File: src/rtl/core_seq_ctrl.sv
// Multi-cycle sequencer for the RV32I datapath.
// Steps each instruction through FETCH, DECODE, EXEC, MEM and WB.
// It drives the memory handshakes, register-file write enable and PC
// update strobes, and counts retired instructions. A request that waits
// too long for its ack parks the core in TRAP. A halt instruction parks
// it in HALT. Only reset leaves either of those states.
module core_seq_ctrl #(
    parameter int TIMEOUT = 16,
    parameter int CNT_W   = 5
) (
    input  logic        clk,
    input  logic        reset,
    input  logic        imem_ack,
    input  logic        dmem_ack,
    input  logic        dec_is_load,
    input  logic        dec_is_store,
    input  logic        dec_wb_en,
    input  logic [4:0]  dec_rd,
    input  logic        dec_jump,
    input  logic        dec_halt,
    output logic        imem_req,
    output logic        ir_we,
    output logic        dmem_req,
    output logic        dmem_we,
    output logic        rf_write_en,
    output logic [4:0]  rf_write_addr,
    output logic        pc_we,
    output logic        pc_sel,
    output logic [2:0]  stage,
    output logic        halted,
    output logic        trap,
    output logic        trap_cause,
    output logic [31:0] instret
);

    typedef enum logic [2:0] {
        S_FETCH  = 3'd0,
        S_DECODE = 3'd1,
        S_EXEC   = 3'd2,
        S_MEM    = 3'd3,
        S_WB     = 3'd4,
        S_HALT   = 3'd5,
        S_TRAP   = 3'd6
    } state_t;

    state_t             state_q, state_d;
    logic [CNT_W-1:0]   waitCnt_q, waitCnt_d;
    logic               trapCause_q, trapCause_d;
    logic               isLoad_q, isStore_q, wbEn_q, jump_q, halt_q;
    logic [4:0]         rd_q;
    logic [31:0]        instret_q;
    logic               timeoutHit;

    // A request gives up once it has been held TIMEOUT cycles.
    // A TIMEOUT of zero disables this limit.
    assign timeoutHit = (TIMEOUT != 0) && (waitCnt_q == CNT_W'(TIMEOUT - 1));

    // State, wait counter and trap cause update together on the clock edge.
    always_ff @(posedge clk) begin
        if (reset) begin
            state_q     <= S_FETCH;
            waitCnt_q   <= '0;
            trapCause_q <= 1'b0;
        end else begin
            state_q     <= state_d;
            waitCnt_q   <= waitCnt_d;
            trapCause_q <= trapCause_d;
        end
    end

    // Decoder outputs are captured only during the single DECODE cycle.
    // Later stages must not see the decoder change under them.
    always_ff @(posedge clk) begin
        if (reset) begin
            isLoad_q  <= 1'b0;
            isStore_q <= 1'b0;
            wbEn_q    <= 1'b0;
            rd_q      <= '0;
            jump_q    <= 1'b0;
            halt_q    <= 1'b0;
        end else if (state_q == S_DECODE) begin
            isLoad_q  <= dec_is_load;
            isStore_q <= dec_is_store;
            wbEn_q    <= dec_wb_en;
            rd_q      <= dec_rd;
            jump_q    <= dec_jump;
            halt_q    <= dec_halt;
        end
    end

    // Every instruction retires in WB. The count wraps naturally at 2^32.
    always_ff @(posedge clk) begin
        if (reset) begin
            instret_q <= '0;
        end else if (state_q == S_WB) begin
            instret_q <= instret_q + 32'd1;
        end
    end

    // Next-state logic. The wait counter restarts on entry to FETCH or MEM.
    // It advances on every cycle the request goes unanswered.
    // An ack always beats the timeout, even on the final cycle.
    always_comb begin
        state_d     = state_q;
        waitCnt_d   = waitCnt_q;
        trapCause_d = trapCause_q;
        case (state_q)
            S_FETCH: begin
                if (imem_ack) begin
                    state_d = S_DECODE;
                end else if (timeoutHit) begin
                    state_d     = S_TRAP;
                    trapCause_d = 1'b0;
                end else begin
                    waitCnt_d = waitCnt_q + CNT_W'(1);
                end
            end
            S_DECODE: state_d = S_EXEC;
            S_EXEC: begin
                if (isLoad_q || isStore_q) begin
                    state_d   = S_MEM;
                    waitCnt_d = '0;
                end else begin
                    state_d = S_WB;
                end
            end
            S_MEM: begin
                if (dmem_ack) begin
                    state_d = S_WB;
                end else if (timeoutHit) begin
                    state_d     = S_TRAP;
                    trapCause_d = 1'b1;
                end else begin
                    waitCnt_d = waitCnt_q + CNT_W'(1);
                end
            end
            S_WB: begin
                if (halt_q) begin
                    state_d = S_HALT;
                end else begin
                    state_d   = S_FETCH;
                    waitCnt_d = '0;
                end
            end
            S_HALT: state_d = S_HALT;
            S_TRAP: state_d = S_TRAP;
            default: begin
                state_d   = S_FETCH;
                waitCnt_d = '0;
            end
        endcase
    end

    // Strobes decode from the current state and the latched flags.
    // While reset is held, every strobe stays quiet, even mid-handshake.
    always_comb begin
        imem_req    = 1'b0;
        ir_we       = 1'b0;
        dmem_req    = 1'b0;
        dmem_we     = 1'b0;
        rf_write_en = 1'b0;
        pc_we       = 1'b0;
        pc_sel      = 1'b0;
        halted      = 1'b0;
        trap        = 1'b0;
        if (!reset) begin
            case (state_q)
                S_FETCH: begin
                    imem_req = 1'b1;
                    ir_we    = imem_ack;
                end
                S_MEM: begin
                    dmem_req = 1'b1;
                    dmem_we  = isStore_q;
                end
                S_WB: begin
                    rf_write_en = wbEn_q && (rd_q != 5'd0) && !isStore_q;
                    pc_we       = 1'b1;
                    pc_sel      = jump_q;
                end
                S_HALT: halted = 1'b1;
                S_TRAP: trap   = 1'b1;
                default: ;
            endcase
        end
    end

    assign rf_write_addr = reset ? 5'd0 : rd_q;
    assign stage         = state_q;
    assign trap_cause    = trapCause_q;
    assign instret       = instret_q;

endmodule

File: config.mk
export PLATFORM = asap7
export DESIGN_NAME = core_seq_ctrl
export DESIGN_NICKNAME = d
export VERILOG_FILES = /design/src/rtl/core_seq_ctrl.sv
export SDC_FILE = /design/constraint.sdc
export NUM_CORES = 1
export LEC_CHECK = 0
export ABC_AREA = 1
export BUFFER_PORTS_ARGS = -buffer_cell BUFx2_ASAP7_75t_R
export CAP_MARGIN = 20
export CORE_AREA = 1.2 1.2 11.6 11.8
export CORNER = TC
export CTS_CLUSTER_SIZE = 10
export DETAILED_ROUTE_END_ITERATION = 8
export DIE_AREA = 0 0 12.8 13
export GPL_TIMING_DRIVEN = 0
export PLACE_DENSITY = 0.68
export SETUP_SLACK_MARGIN = 10.0
export SYNTH_ARGS = -nofsm -noshare
export SYNTH_HDL_FRONTEND = slang
export SYNTH_SLANG_ARGS = --single-unit
File: constraint.sdc
# times in ps, capacitances in fF
create_clock -name clk -period 304 [get_ports clk]
set_clock_uncertainty 5 [all_clocks]
set_input_delay 30.4 -clock clk [delete_from_list [all_inputs] [get_ports clk]]
set_output_delay 30.4 -clock clk [all_outputs]
set_load 0.5 [all_outputs]
# Word level (Yosys, flattened, before mapping)
# Cells that the tools add are included.
# Widths: inputs -> output; s select.
dict set report word_totals {
  inputBits 14
  ff_bits 51
  wordCells 72
  out_inout_bits 50
}
dict set report classes {
  addsub 2
  muxes 36
  n_eq_ne 13
  reduce_logical 10
  n_bitwise 1
}
# op n
set ops {}
lappend ops {{$add 32x1->32 const B} 1}
lappend ops {{$mux 5} 6}
lappend ops {{$pmux 5 s5} 1}
lappend ops {{$mux 1} 22}
lappend ops {{$pmux 3 s7} 1}
lappend ops {{$mux 3} 5}
lappend ops {{$ne 2x2->1 const B} 6}
lappend ops {{$reduce_and 5->1} 2}
lappend ops {{$eq 3x3->1 const B} 3}
lappend ops {{$eq 3x2->1 const B} 2}
lappend ops {{$add 5x1->5 const B} 1}
lappend ops {{$eq 5x4->1 const B} 1}
lappend ops {{$reduce_bool 5->1} 1}
lappend ops {{$eq 3x1->1 const B} 1}
lappend ops {{$logic_not 3->1} 1}
lappend ops {{$reduce_or 3->1} 1}
lappend ops {{$logic_and 1x1->1} 2}
lappend ops {{$pmux 1 s2} 1}
lappend ops {{$reduce_bool 2->1} 1}
lappend ops {{$logic_not 1->1} 1}
lappend ops {{$logic_or 1x1->1} 1}
lappend ops {{$not 1->1} 1}

# Logic depth before layout (Yosys ltp)
# Gate-level depths: netlist of the first run.
dict set report depth {
  depth_word 5
  mapped_depth 10
}

# Worst setup path after synthesis of the first run
# No wires, ideal clock.
dict set report synth_timing {
  path_type {register to register}
  startpoint {reg state_q[0] (netlist: stage[0])}
  endpoint {reg waitCnt_q[0]}
  arrival_time_ps 230.5
  stages_incl_launch_ff 9
  synth_period_minus_slack_ps 257.1
  n_path_buf 1
  slack_ps 46.9
  required_ps 277.4
  cell_sequence {DFFHQNx1 -> BUFx12f -> NAND2x2 -> NOR2x2 -> NAND2x2 -> NAND3x2 -> NOR2x2 -> AO21x1 -> AOI21x1}
}
dict set report synth_via {
  elab_chain_len 4
  word_cells_on_any_way 15
  classes_between {eq/ne: 10; mux: 1; bitwise: 1; reduce/logical: 3}
}
# item line
set synth_lines {}
lappend synth_lines {{start, declared} 46} ;# state_t state_q, state_d;
lappend synth_lines {{start signal, assigned} 65} ;# state_q <= state_d;
lappend synth_lines {{$eq 3x1->1 / $eq 3x3->1 (equally long branches)} 107} ;# case (state_q)
lappend synth_lines {{$reduce_or 3->1 (no source line)} -}
lappend synth_lines {{$not 1->1 (no source line)} -}
lappend synth_lines {{$reduce_and 5->1 (no source line)} -}
lappend synth_lines {{end signal, assigned} 66} ;# waitCnt_q <= waitCnt_d;
lappend synth_lines {{end, declared} 47} ;# logic [CNT_W-1:0] waitCnt_q, waitCnt_d;
# Parallel ways exist; a longest one is shown, timed or not.
# A chain may end at the register's enable or synchronous reset.

# Worst setup path in the final report of the first run
dict set report layout_timing {
  startpoint {reg instret_q[0] (netlist: instret[0])}
  endpoint {reg instret_q[13] (netlist: instret[13])}
}
dict set report layout_via {
  elab_chain_len 1
}
# item line
set layout_lines {}
lappend layout_lines {{start, declared} 51} ;# logic [31:0] instret_q;
lappend layout_lines {{start signal, assigned} 96} ;# instret_q <= instret_q + 32'd1;
lappend layout_lines {{$add 32x1->32} 96}
# No other way between the ends.

==> results of run 1 <==
what timing repair did:
action | 4_1_cts | 5_1_grt
hold endpoints to repair | 13 | 0
setup buffers | 7 | 6
resized for setup | 0 | 2
setup endpoints to repair | 2 | 2
pin swaps | 2 | 2
hold buffers | 22 | 0
layer usage:
layer  vias up  global-route usage (%)  routed length (um)
M6           0                       0                   0
M7           -                       0                   0
M3         151                    14.7                 458
M1        1469                       -                   -
M4          35                    2.67                  82
M5           0                    1.97                  31
M2        1844                    16.3                 403
how the worst max path moves through the flow:
stage / from / to / slack, ps
6_report: instret[0]$_SDFFE_PP0P_ / instret[13]$_SDFFE_PP0P_ / 21
2_1_floorplan: stage[0]$_SDFF_PP0_ / waitCnt_q[0]$_SDFFE_PP0P_ / 47
3_5_place_dp: stage[2]$_SDFF_PP0_ / instret[13]$_SDFFE_PP0P_ / 16
5_1_grt: stage[2]$_SDFF_PP0_ / rf_write_en / 8
3_3_place_gp: stage[2]$_SDFF_PP0_ / instret[13]$_SDFFE_PP0P_ / 16
4_1_cts: stage[2]$_SDFF_PP0_ / rf_write_en / 8
Yosys cell counts:
master    number  area share (%)
NOR2x2        10             3.0
XNOR2x2        2            0.67
AO22x1         1            0.27
NAND2x2        6             1.8
INVx2          4            0.49
AND3x2         2            0.43
BUFx6f         3            0.91
DFFHQNx1      51              31
BUFx2         10             1.5
AO21x1        12             2.2
AND2x4         1            0.30
NAND2x1       37             6.7
NOR3x1         7             2.3
BUFx12f        2             1.1
AND4x1         6             1.3
AOI211x1       1            0.36
OR2x2          2            0.36
NOR2x1        63              11
OA211x2        2            0.49
OA21x2        28             6.0
OAI21x1       19             4.6
OR3x1          4            0.73
INVx4          1            0.18
AOI21x1       22             5.3
NAND3x2        2             1.2
NAND3x1       10             3.3
AND3x1        18             3.3
OR5x1          1            0.24
XOR2x2         1            0.33
AND2x2        11             2.0
INVx1         54             4.9
INVx11         1            0.39
AO31x2         1            0.49
OR4x1          1            0.21
metrics by stage:
stage	instances	cell area, sq um	worst slack (ps)	power (mW)	utilization [%]
after floorplan	396	48.0	46.9	0.317	-
after global placement	534	54.7	15.6	0.334	51.7
final	577	58.3	20.6	0.434	55.1
after detailed placement	534	54.7	15.7	0.334	51.7
after CTS	571	57.7	8.37	0.431	54.5
after global routing	577	58.3	8.16	0.446	55.1
power by group:
part / switching, mW / internal [mW]
clock: 0.0687 / 0.0267
combinational: 0.0612 / 0.0575
sequential: 0.00699 / 0.212
worst max-delay path, stage by stage (launching register included):
cell and delay, ps:
DFFHQNx1 80, NOR2x2 29, NAND2x1 25, NOR2x2 25, NAND2x2 31, INVx4 18, AND3x2 24, NOR2x1 12
AND2x4 21
cells in the final DEF, fill, tap and decap left out, types with 10 or more instances in the layout:
cell type | Yosys | final
NAND3x1 | 10 | 10
BUFx3 | 0 | 11
AOI21x1 | 22 | 22
NOR2x1 | 63 | 63
AND2x2 | 11 | 11
NAND2x1 | 37 | 36
BUFx2 | 10 | 99
OAI21x1 | 19 | 19
DFFHQNx1 | 51 | 51
AND3x1 | 18 | 18
OA21x2 | 28 | 28
AO21x1 | 12 | 12
NOR2x2 | 10 | 10
INVx1 | 54 | 54
registers in the layout (all words and copies together) (netlist names):
register / flops
instret: 32
halt_q: 1
trap_cause: 1
wbEn_q: 1
stage: 3
rd_q: 5
isLoad_q: 1
waitCnt_q: 5
jump_q: 1
isStore_q: 1
area by class of cell:
type / count / area, sq um
plain buffers: 15 / 1.66
multi-input cells: 270 / 28.6
repair buffers: 97 / 7.38
flip-flops and latches: 51 / 14.9
well taps: 76 / 2.22
inverters: 60 / 2.87
clock buffers: 6 / 0.481
clock inverters: 2 / 0.190
fillers: 602 / 47.5
logic make-up (layout without fill, tap and decap cells):
group	Yosys count	count (layout)	synth area share (%)
buffers and inverters	75	180	9.51
XOR/XNOR	3	3	1.00
AND/OR/NAND/NOR	181	181	38.8
flip-flops	51	51	31.0
AO/OA/AOI/OAI	86	86	19.7
==> results.md, run 1 <==
* Post-DR wirelength/cell at 1.69 um
* Die height at about 13 um
* HP Class: input port to flop
* Hold path depth at 5
* Worst-case clock buffer depth at 2
* Mapped cell area at 48.0 sq um
* Clock transition at the registers of the reported paths at 51 ps
* Reg-to-Reg End: instret[13]$_SDFFE_PP0P_
* Crit Path Category: flop to flop
* Starting Density at a little under half
* CTS tree: built
* TritonCTS Buffers at 5
* Tcrit/Tclk final at 93.2%
* Num Clock Sinks at 51
* HP Start: dmem_ack
* Cell depth of the worst flop-to-flop path at 8
* Via-to-Cell Ratio at 6.06
* Diodes inserted at 0
* CP arrival at between 300 and 400 ps
* # port buffers at 62
* H-tree levels at 2
* Worst slew pin tran at 72.3 ps
* Share of layout cells above drive strength 1 at 38.9%
* Crit-path max FO at 7
* Hold slack at 8.35 ps
* Shortest period the worst path allows at between 200 and 300 ps
* Max_cap viols at 0
* Pre-Repair DR Iteration Count at 2
* P&R area growth vs syn at 21.4%
* DPL Wire Length at 749 um
* Largest net degree at the start of global routing at 17
* R2r startpoint: instret[0]$_SDFFE_PP0P_
* CORE AREA at around 110 sq um
* CP Data Required Time at 349 ps
* Clock latency at the later pin of the worst-skew pair at a little over 60 ps
* Routability cong. at 0.573
* Yosys warns at 1
* Die Area at roughly 170 sq um
* Max-slew violation count at 0
* Mapped Cells at 396
* DRT iter0 DRCs at 34
* RSZ-0062 raised after global routing: true
* Post-Synthesis Net Count at 410
* Syn Area/Cell at approximately 0.12 sq um
* Max Freq at approximately 3500 MHz
* Register area share after synthesis at 31.0%
* Vias in the first global route at 3419
* Unique cell type count in the Yosys netlist at 34
* Final Routed Wirelength at 977 um
* Routed vias at 3499
* Crit end category: flop
* Gr ovfl total at 0
* # DRC at 0
* Endpoints failing setup at 0
* Register bit total from synthesis at 51
* Pleak at 54.3 nW
* Die width at 12.8 um
* Crit start category: flop
* FF-to-FF setup slack at 21 ps
* Worst VDD drop at 2480 uV
* Io pins at 64
* Status: completed
* Site Rows at 38
* Max-slew headroom at around 77%
* Power Density at 7440 nW/um^2
* TNS Setup at 0 ps
* Final Hold Fails at 0
* Final Net Count at 514
* Root Buffer: BUFx2
* First-pass GRT wire length at 1.58 mm
* Total GRT Usage at 7.33%
* Post-route ant nets at 0
* Worst Hold End: trap_cause$_SDFFE_PP0P_
(Power assumes the default switching activity.)
==> run 2: changes to the inputs <==
==> constraint.sdc (replaced) <==
# times in ps, capacitances in fF
create_clock -name clk -period 304 [get_ports clk]
set_clock_uncertainty 5 [all_clocks]
set_input_delay 15.2 -clock clk [delete_from_list [all_inputs] [get_ports clk]]
set_output_delay 15.2 -clock clk [all_outputs]
set_load 0.5 [all_outputs]
==> results.md, run 2 (same netlist as run 1, synthesis figures left out) <==
* Status: completed
* Diodes inserted at 0 (unchanged)
* Tcrit/Tclk final at 93.0% (-0.22 points)
* Max Freq at 3540 MHz (+0.24%)
* CP Data Required Time at 353 ps (+4 ps)
* Shortest period the worst path allows at 283 ps (-0.670 ps)
* Clock transition at the registers of the reported paths at 49 ps (-3 ps)
* TritonCTS Buffers at 5 (unchanged)
* Max-slew violation count at 0 (unchanged)
* Pre-CTS setup slack at 15.7 ps (unchanged)
* H-tree levels at 2 (unchanged)
* Pre-Repair DR Iteration Count at 4 (+2)
* # port buffers at 62 (unchanged)
* Cell family with most CP delay: simple AND/OR/NAND/NOR gates
* Max reg flops at 32 (unchanged)
* CORE AREA at 106 sq um (unchanged)
* Site Rows at 38 (unchanged)
* DPL Wire Length at 749 um (unchanged)
* Post-DR wirelength/cell at 1.68 um (-0.60%)
* Critical-path cell list: BUFx12f > INVx11 > NAND3x2 > NOR2x2 > NAND2x2 > INVx4 > AND3x2 > NOR2x1 > AND2x4
* FF-to-FF setup slack at 21 ps (about the same)
* HP Start: reset
* Total chip power at 0.435 mW (+0.41%)
* Die Area at 166 sq um (unchanged)
* Post-route ant nets at 0 (unchanged)
* Crit start category: flop
* Final core utilization at 55.6% (+0.51 points)
* Slowest cell delay on critical path at 69 ps (-11 ps)
* # DRC at 0 (unchanged)
* First-pass GRT wire length at 1.59 mm (+1.0%)
* Crit end category: flop
* R2r startpoint: stage[2]$_SDFF_PP0_
* Reg-to-Reg End: instret[13]$_SDFFE_PP0P_
* Post-route cell area at 58.8 sq um (+0.93%)
* Max_cap viols at 0 (unchanged)
* Worst slew pin tran at 72.4 ps (+0.137 ps)
* Final Hold Fails at 0 (unchanged)
* Placement Cell Area at 54.7 sq um (unchanged)
* Post-Place Cells at 534 (unchanged)
* Crit-path max FO at 9 (+2)
* TNS Setup at 0 ps (unchanged)
* Post-route setup slack at 21.2 ps (+0.670 ps)
* Final Net Count at 524 (+1.9%)
* P&R area growth vs syn at 22.6%
* CTS tree: built
* CP arrival at 332 ps (+4 ps)
* Routed vias at 3548 (+1.4%)
* Die height at 13 um (unchanged)
* Power Density at 7400 nW/um^2 (-0.51%)
* Max-slew headroom at 77.4% (about the same)
* Num Clock Sinks at 51 (unchanged)
* Starting Density at 45.4% (unchanged)
* Pleak at 54.7 nW (+0.74%)
* Vias in the first global route at 3471 (+1.5%)
* HP Class: input port to flop
* Crit Path Category: flop to flop
* Io pins at 64 (unchanged)
* Finished Layout Cells at 587 (+1.7%)
* Most frequent cells in the layout: BUFx2, NOR2x1, INVx1
* Die width at 12.8 um (unchanged)
* Hold path depth at 4 (-1)
* Final Routed Wirelength at 988 um (+1.1%)
* RSZ-0062 raised after global routing: false
* Endpoints failing setup at 0 (unchanged)
* DRT iter0 DRCs at 21 (-38%)
* Clock latency at the later pin of the worst-skew pair at 62 ps (about the same)
* Largest net degree at the start of global routing at 17 (unchanged)
* Worst VDD drop at 2470 uV (-0.19%)
* Worst-case clock buffer depth at 2 (unchanged)
* Gr ovfl total at 0 (unchanged)
* Root Buffer: BUFx2
* Share of layout cells above drive strength 1 at 39.9% (+1.0 points)
* Total GRT Usage at 7.40% (+0.067 points)
* Cell depth of the worst flop-to-flop path at 9 (+1)
* Via-to-Cell Ratio at 6.04 (-0.33%)
* CP max-delay cell: DFFHQNx1
* Routability cong. at 0.573 (unchanged)
* Worst Hold End: instret[21]$_SDFFE_PP0P_
* Commonest non-fill, non-tap cell in the layout: BUFx2
* Crit path buf inv count at 3 (+2)
* Hold slack at 7.48 ps (-0.868 ps)
run 2: repair_timing:
action | CTS | global route
setup buffers | 0 | 10
resized for setup | 0 | 0
hold endpoints to repair | 17 | 0
setup endpoints to repair | 0 | 6
hold buffers | 35 | 0
run 2: metal layers:
| metal | routed length, um | up-vias | track usage [%] |
|---|---|---|---|
| M1 | - | 1489 | - |
| M2 | 399 | 1852 | 16.4 |
| M3 | 467 | 171 | 14.9 |
| M4 | 90 | 36 | 2.67 |
| M5 | 31 | 0 | 1.97 |
| M6 | 0 | 0 | 0 |
| M7 | 0 | - | 0 |
run 2: final cells by class:
| type | instances | area (sq um) |
|---|---|---|
| clock buffer | 6 | 0.481 |
| sequential | 51 | 14.9 |
| tap | 76 | 2.22 |
| inverter | 60 | 2.87 |
| fill | 619 | 47.0 |
| timing repair buffer | 107 | 7.95 |
| clock inverter | 2 | 0.190 |
| buffer | 15 | 1.69 |
| multi-input combinational | 270 | 28.6 |
run 2: how the worst max path moves through the flow:
stage / from / cells past startpoint / slack, ps / end
2_1_floorplan: stage[0]$_SDFF_PP0_ / 8 / 47 / waitCnt_q[0]$_SDFFE_PP0P_
3_3_place_gp: stage[2]$_SDFF_PP0_ / 9 / 16 / instret[13]$_SDFFE_PP0P_
3_5_place_dp: stage[2]$_SDFF_PP0_ / 9 / 16 / instret[13]$_SDFFE_PP0P_
4_1_cts: stage[2]$_SDFF_PP0_ / 9 / 10 / instret[13]$_SDFFE_PP0P_
5_1_grt: stage[2]$_SDFF_PP0_ / 9 / 11 / instret[13]$_SDFFE_PP0P_
6_report: stage[2]$_SDFF_PP0_ / 9 / 21 / instret[13]$_SDFFE_PP0P_
run 2: worst min-delay path, delay by kind of cell:
family,cells,cell delay [ps]
buffers and inverters,2,41
AOI/OAI and AO/OA,1,29
and+or+nand+nor,1,10
run 2: where the power goes:
group / leakage, nW / switching [mW] / internal (mW)
Combinational: 42.8 / 0.0617 / 0.0587
Clock: 0.708 / 0.0688 / 0.0267
Sequential: 11.2 / 0.00691 / 0.212
==> run 3: changes to the inputs <==
- CORE_AREA: 1.2 1.2 11.6 11.8 -> 1.2 1.2 10.5 10.7
- DIE_AREA: 0 0 12.8 13 -> 0 0 11.7 11.9
- PLACE_DENSITY: 0.68 -> 0.82
- TNS_END_PERCENT: not set -> 30
==> results.md, run 3 (same netlist as run 1, synthesis figures left out) <==
* TNS Setup at 0 ps (unchanged)
* Vias in the first global route at 3519 (+1.4%)
* RSZ-0062 raised after global routing: true
* Die height at 11.9 um (-8.5%)
* Routability cong. at 0.588 (+2.7%)
* Sw Ratio at 29.0% (-2.5 points)
* Worst Setup SP: stage[0]$_SDFF_PP0_
* Endpoints failing setup at 0 (unchanged)
* Post-DR wirelength/cell at 1.72 um (+2.0%)
* Total GRT Usage at 8.92% (+1.5 points)
* First-pass GRT wire length at 1.61 mm (+0.75%)
* Post-route setup slack at 17.3 ps (-3.99 ps)
* Pre-Repair DR Iteration Count at 2 (-2)
* CTS resizes at 0 (unchanged)
* # DRC at 0 (unchanged)
* Max_cap viols at 0 (unchanged)
* CTS tree: built
* Final core utilization at 68.9% (+13 points)
* # port buffers at 62 (unchanged)
* Crit-path max FO at 9 (unchanged)
* WL M3 at 480 um (+2.8%)
* Final Net Count at 517 (-1.3%)
* Post-Place Cells at 526 (-1.5%)
* Combinational power share at 25.4% (-2.3 points)
* Gr ovfl total at 0 (unchanged)
* Status: completed
* Sequential power share at 47.2% (-3.2 points)
* P&R area growth vs syn at 21.6%
* Largest net degree at the start of global routing at 16 (-1)
* H-tree levels at 2 (unchanged)
* Die Area at 139 sq um (-16%)
* Crit start category: flop
* FF-to-FF setup slack at 17 ps (-4 ps)
* Pre-CTS setup slack at 18.1 ps (+2.40 ps)
* CORE AREA at 84.8 sq um (-20%)
* Final Routed Wirelength at 982 um (-0.61%)
* Tcrit/Tclk final at 94.3% (+1.3 points)
* Crit Path Category: flop to flop
* Final Hold Fails at 0 (unchanged)
* Shortest period the worst path allows at 287 ps (+3.99 ps)
* Post-route ant nets at 0 (unchanged)
* Worst VDD drop at 2390 uV (-3.5%)
* Clock latency at the later pin of the worst-skew pair at 60 ps (-2 ps)
* Reg-to-Reg End: waitCnt_q[2]$_SDFFE_PP0P_
* Clock transition at the registers of the reported paths at 49 ps (about the same)
* M2 wire length at 371 um (-7.0%)
* Sequential Area at 14.9 sq um (unchanged)
* Max-slew headroom at 77.2% (-0.16 points)
* Worst slew pin tran at 73.0 ps (+0.521 ps)
* Pleak at 54.1 nW (-1.2%)
* Post-route cell area at 58.4 sq um (-0.79%)
* Worst-case clock buffer depth at 2 (unchanged)
* DRT iter0 DRCs at 77 (+270%)
* M4 Wirelength at 88 um (-2.2%)
* Placement Cell Area at 54.5 sq um (-0.43%)
* CP Data Required Time at 343 ps (-10 ps)
* CP arrival at 326 ps (-6 ps)
* Routed vias at 3591 (+1.2%)
* Max-slew violation count at 0 (unchanged)
* Io pins at 64 (unchanged)
* R2r startpoint: stage[0]$_SDFF_PP0_
* Clock Power Share at 27.4% (+5.5 points)
* Num Clock Sinks at 51 (unchanged)
* Diodes inserted at 0 (unchanged)
* Pint at 0.330 mW (+11%)
* TritonCTS Buffers at 5 (unchanged)
* Site Rows at 34 (-11%)
* Root Buffer: BUFx2
* DPL Wire Length at 734 um (-1.9%)
* Via-to-Cell Ratio at 6.28 (+3.9%)
* Footprint of the multi-input gates at 28.6 sq um (unchanged)
* Finished Layout Cells at 572 (-2.6%)
* Commonest non-fill, non-tap cell in the layout: BUFx2
* Power Density at 7970 nW/um^2 (+7.7%)
* Crit end category: flop
* Switching pwr at 0.135 mW (-1.7%)
* Starting Density at 56.6% (+11 points)
* Hold path depth at 4 (unchanged)
* Max reg flops at 32 (unchanged)
* Share of layout cells above drive strength 1 at 39.1% (-0.83 points)
* Most frequent cells in the layout: BUFx2, NOR2x1, INVx1
* Cell depth of the worst flop-to-flop path at 8 (-1)
* Worst setup endpoint: waitCnt_q[2]$_SDFFE_PP0P_
* Die width at 11.7 um (-8.6%)
* # fillers at 471 (-24%)
* HP Class: input port to flop
* Max Freq at 3490 MHz (-1.4%)
[run 3: cell count changes in the layout (fill, tap and decap cells not counted), sizes merged]
cell / previous run / this run
BUF: 128 / 123
INV: 62 / 60
[run 3: worst min-delay path by stage]
| stage | startpoint | to |
|---|---|---|
| 2_1_floorplan | dec_halt | halt_q$_SDFFE_PP0P_ |
| 3_3_place_gp | dec_rd[1] | rd_q[1]$_SDFFE_PP0P_ |
| 3_5_place_dp | dec_rd[1] | rd_q[1]$_SDFFE_PP0P_ |
| 4_1_cts | dec_halt | halt_q$_SDFFE_PP0P_ |
| 5_1_grt | reset | instret[24]$_SDFFE_PP0P_ |
| 6_report | reset | instret[0]$_SDFFE_PP0P_ |
[run 3: area by class of cell]
cell class                      count  share of cell area [%]
Multi-Input combinational cell    270                    49.0
Timing Repair Buffer              100                    12.6
Buffer                             15                    2.90
Tap cell                           68                    3.40
Clock buffer                        8                    1.77
Inverter                           60                    4.92
Sequential cell                    51                    25.5
[run 3: repair_timing]
item                                    CTS  global route
hold endpoints to repair                 17             1
setup buffers                             0             4
hold buffers                             33             1
endpoints found under the setup margin    0             7
[run 3: power groups by stage]
stage	clock (mW)	sequential, mW	combinational (mW)
2_1_floorplan	0	0.228	0.0889
3_3_place_gp	0	0.229	0.104
3_5_place_dp	0	0.229	0.105
4_1_cts	0.129	0.220	0.116
5_1_grt	0.134	0.220	0.123
6_report	0.127	0.220	0.118
[run 3: per-layer routing]
metal	share of wire, %	global-route usage [%]	vias up
M7	0	0	-
M6	0	0	0
M5	4.2	2.45	0
M4	9.0	2.88	38
M3	49	19.1	176
M2	38	18.8	1902
M1	-	-	1475
[run 3: metrics by stage]
step                hold slack (ps)  power [mW]
floorplan                      21.0       0.317
global placement               37.5       0.333
detailed placement             37.8       0.334
CTS                           0.443       0.464
global route                   1.24       0.477
finish                         2.64       0.465
[run 3: worst max-delay path: stages (launching register included)]
cell and delay (ps):
DFFHQNx1 68, BUFx12f 25, NAND2x2 15, NOR2x2 39, NAND2x2 24, NAND3x2 20, NOR2x2 28, AO21x1 32
AOI21x1 13
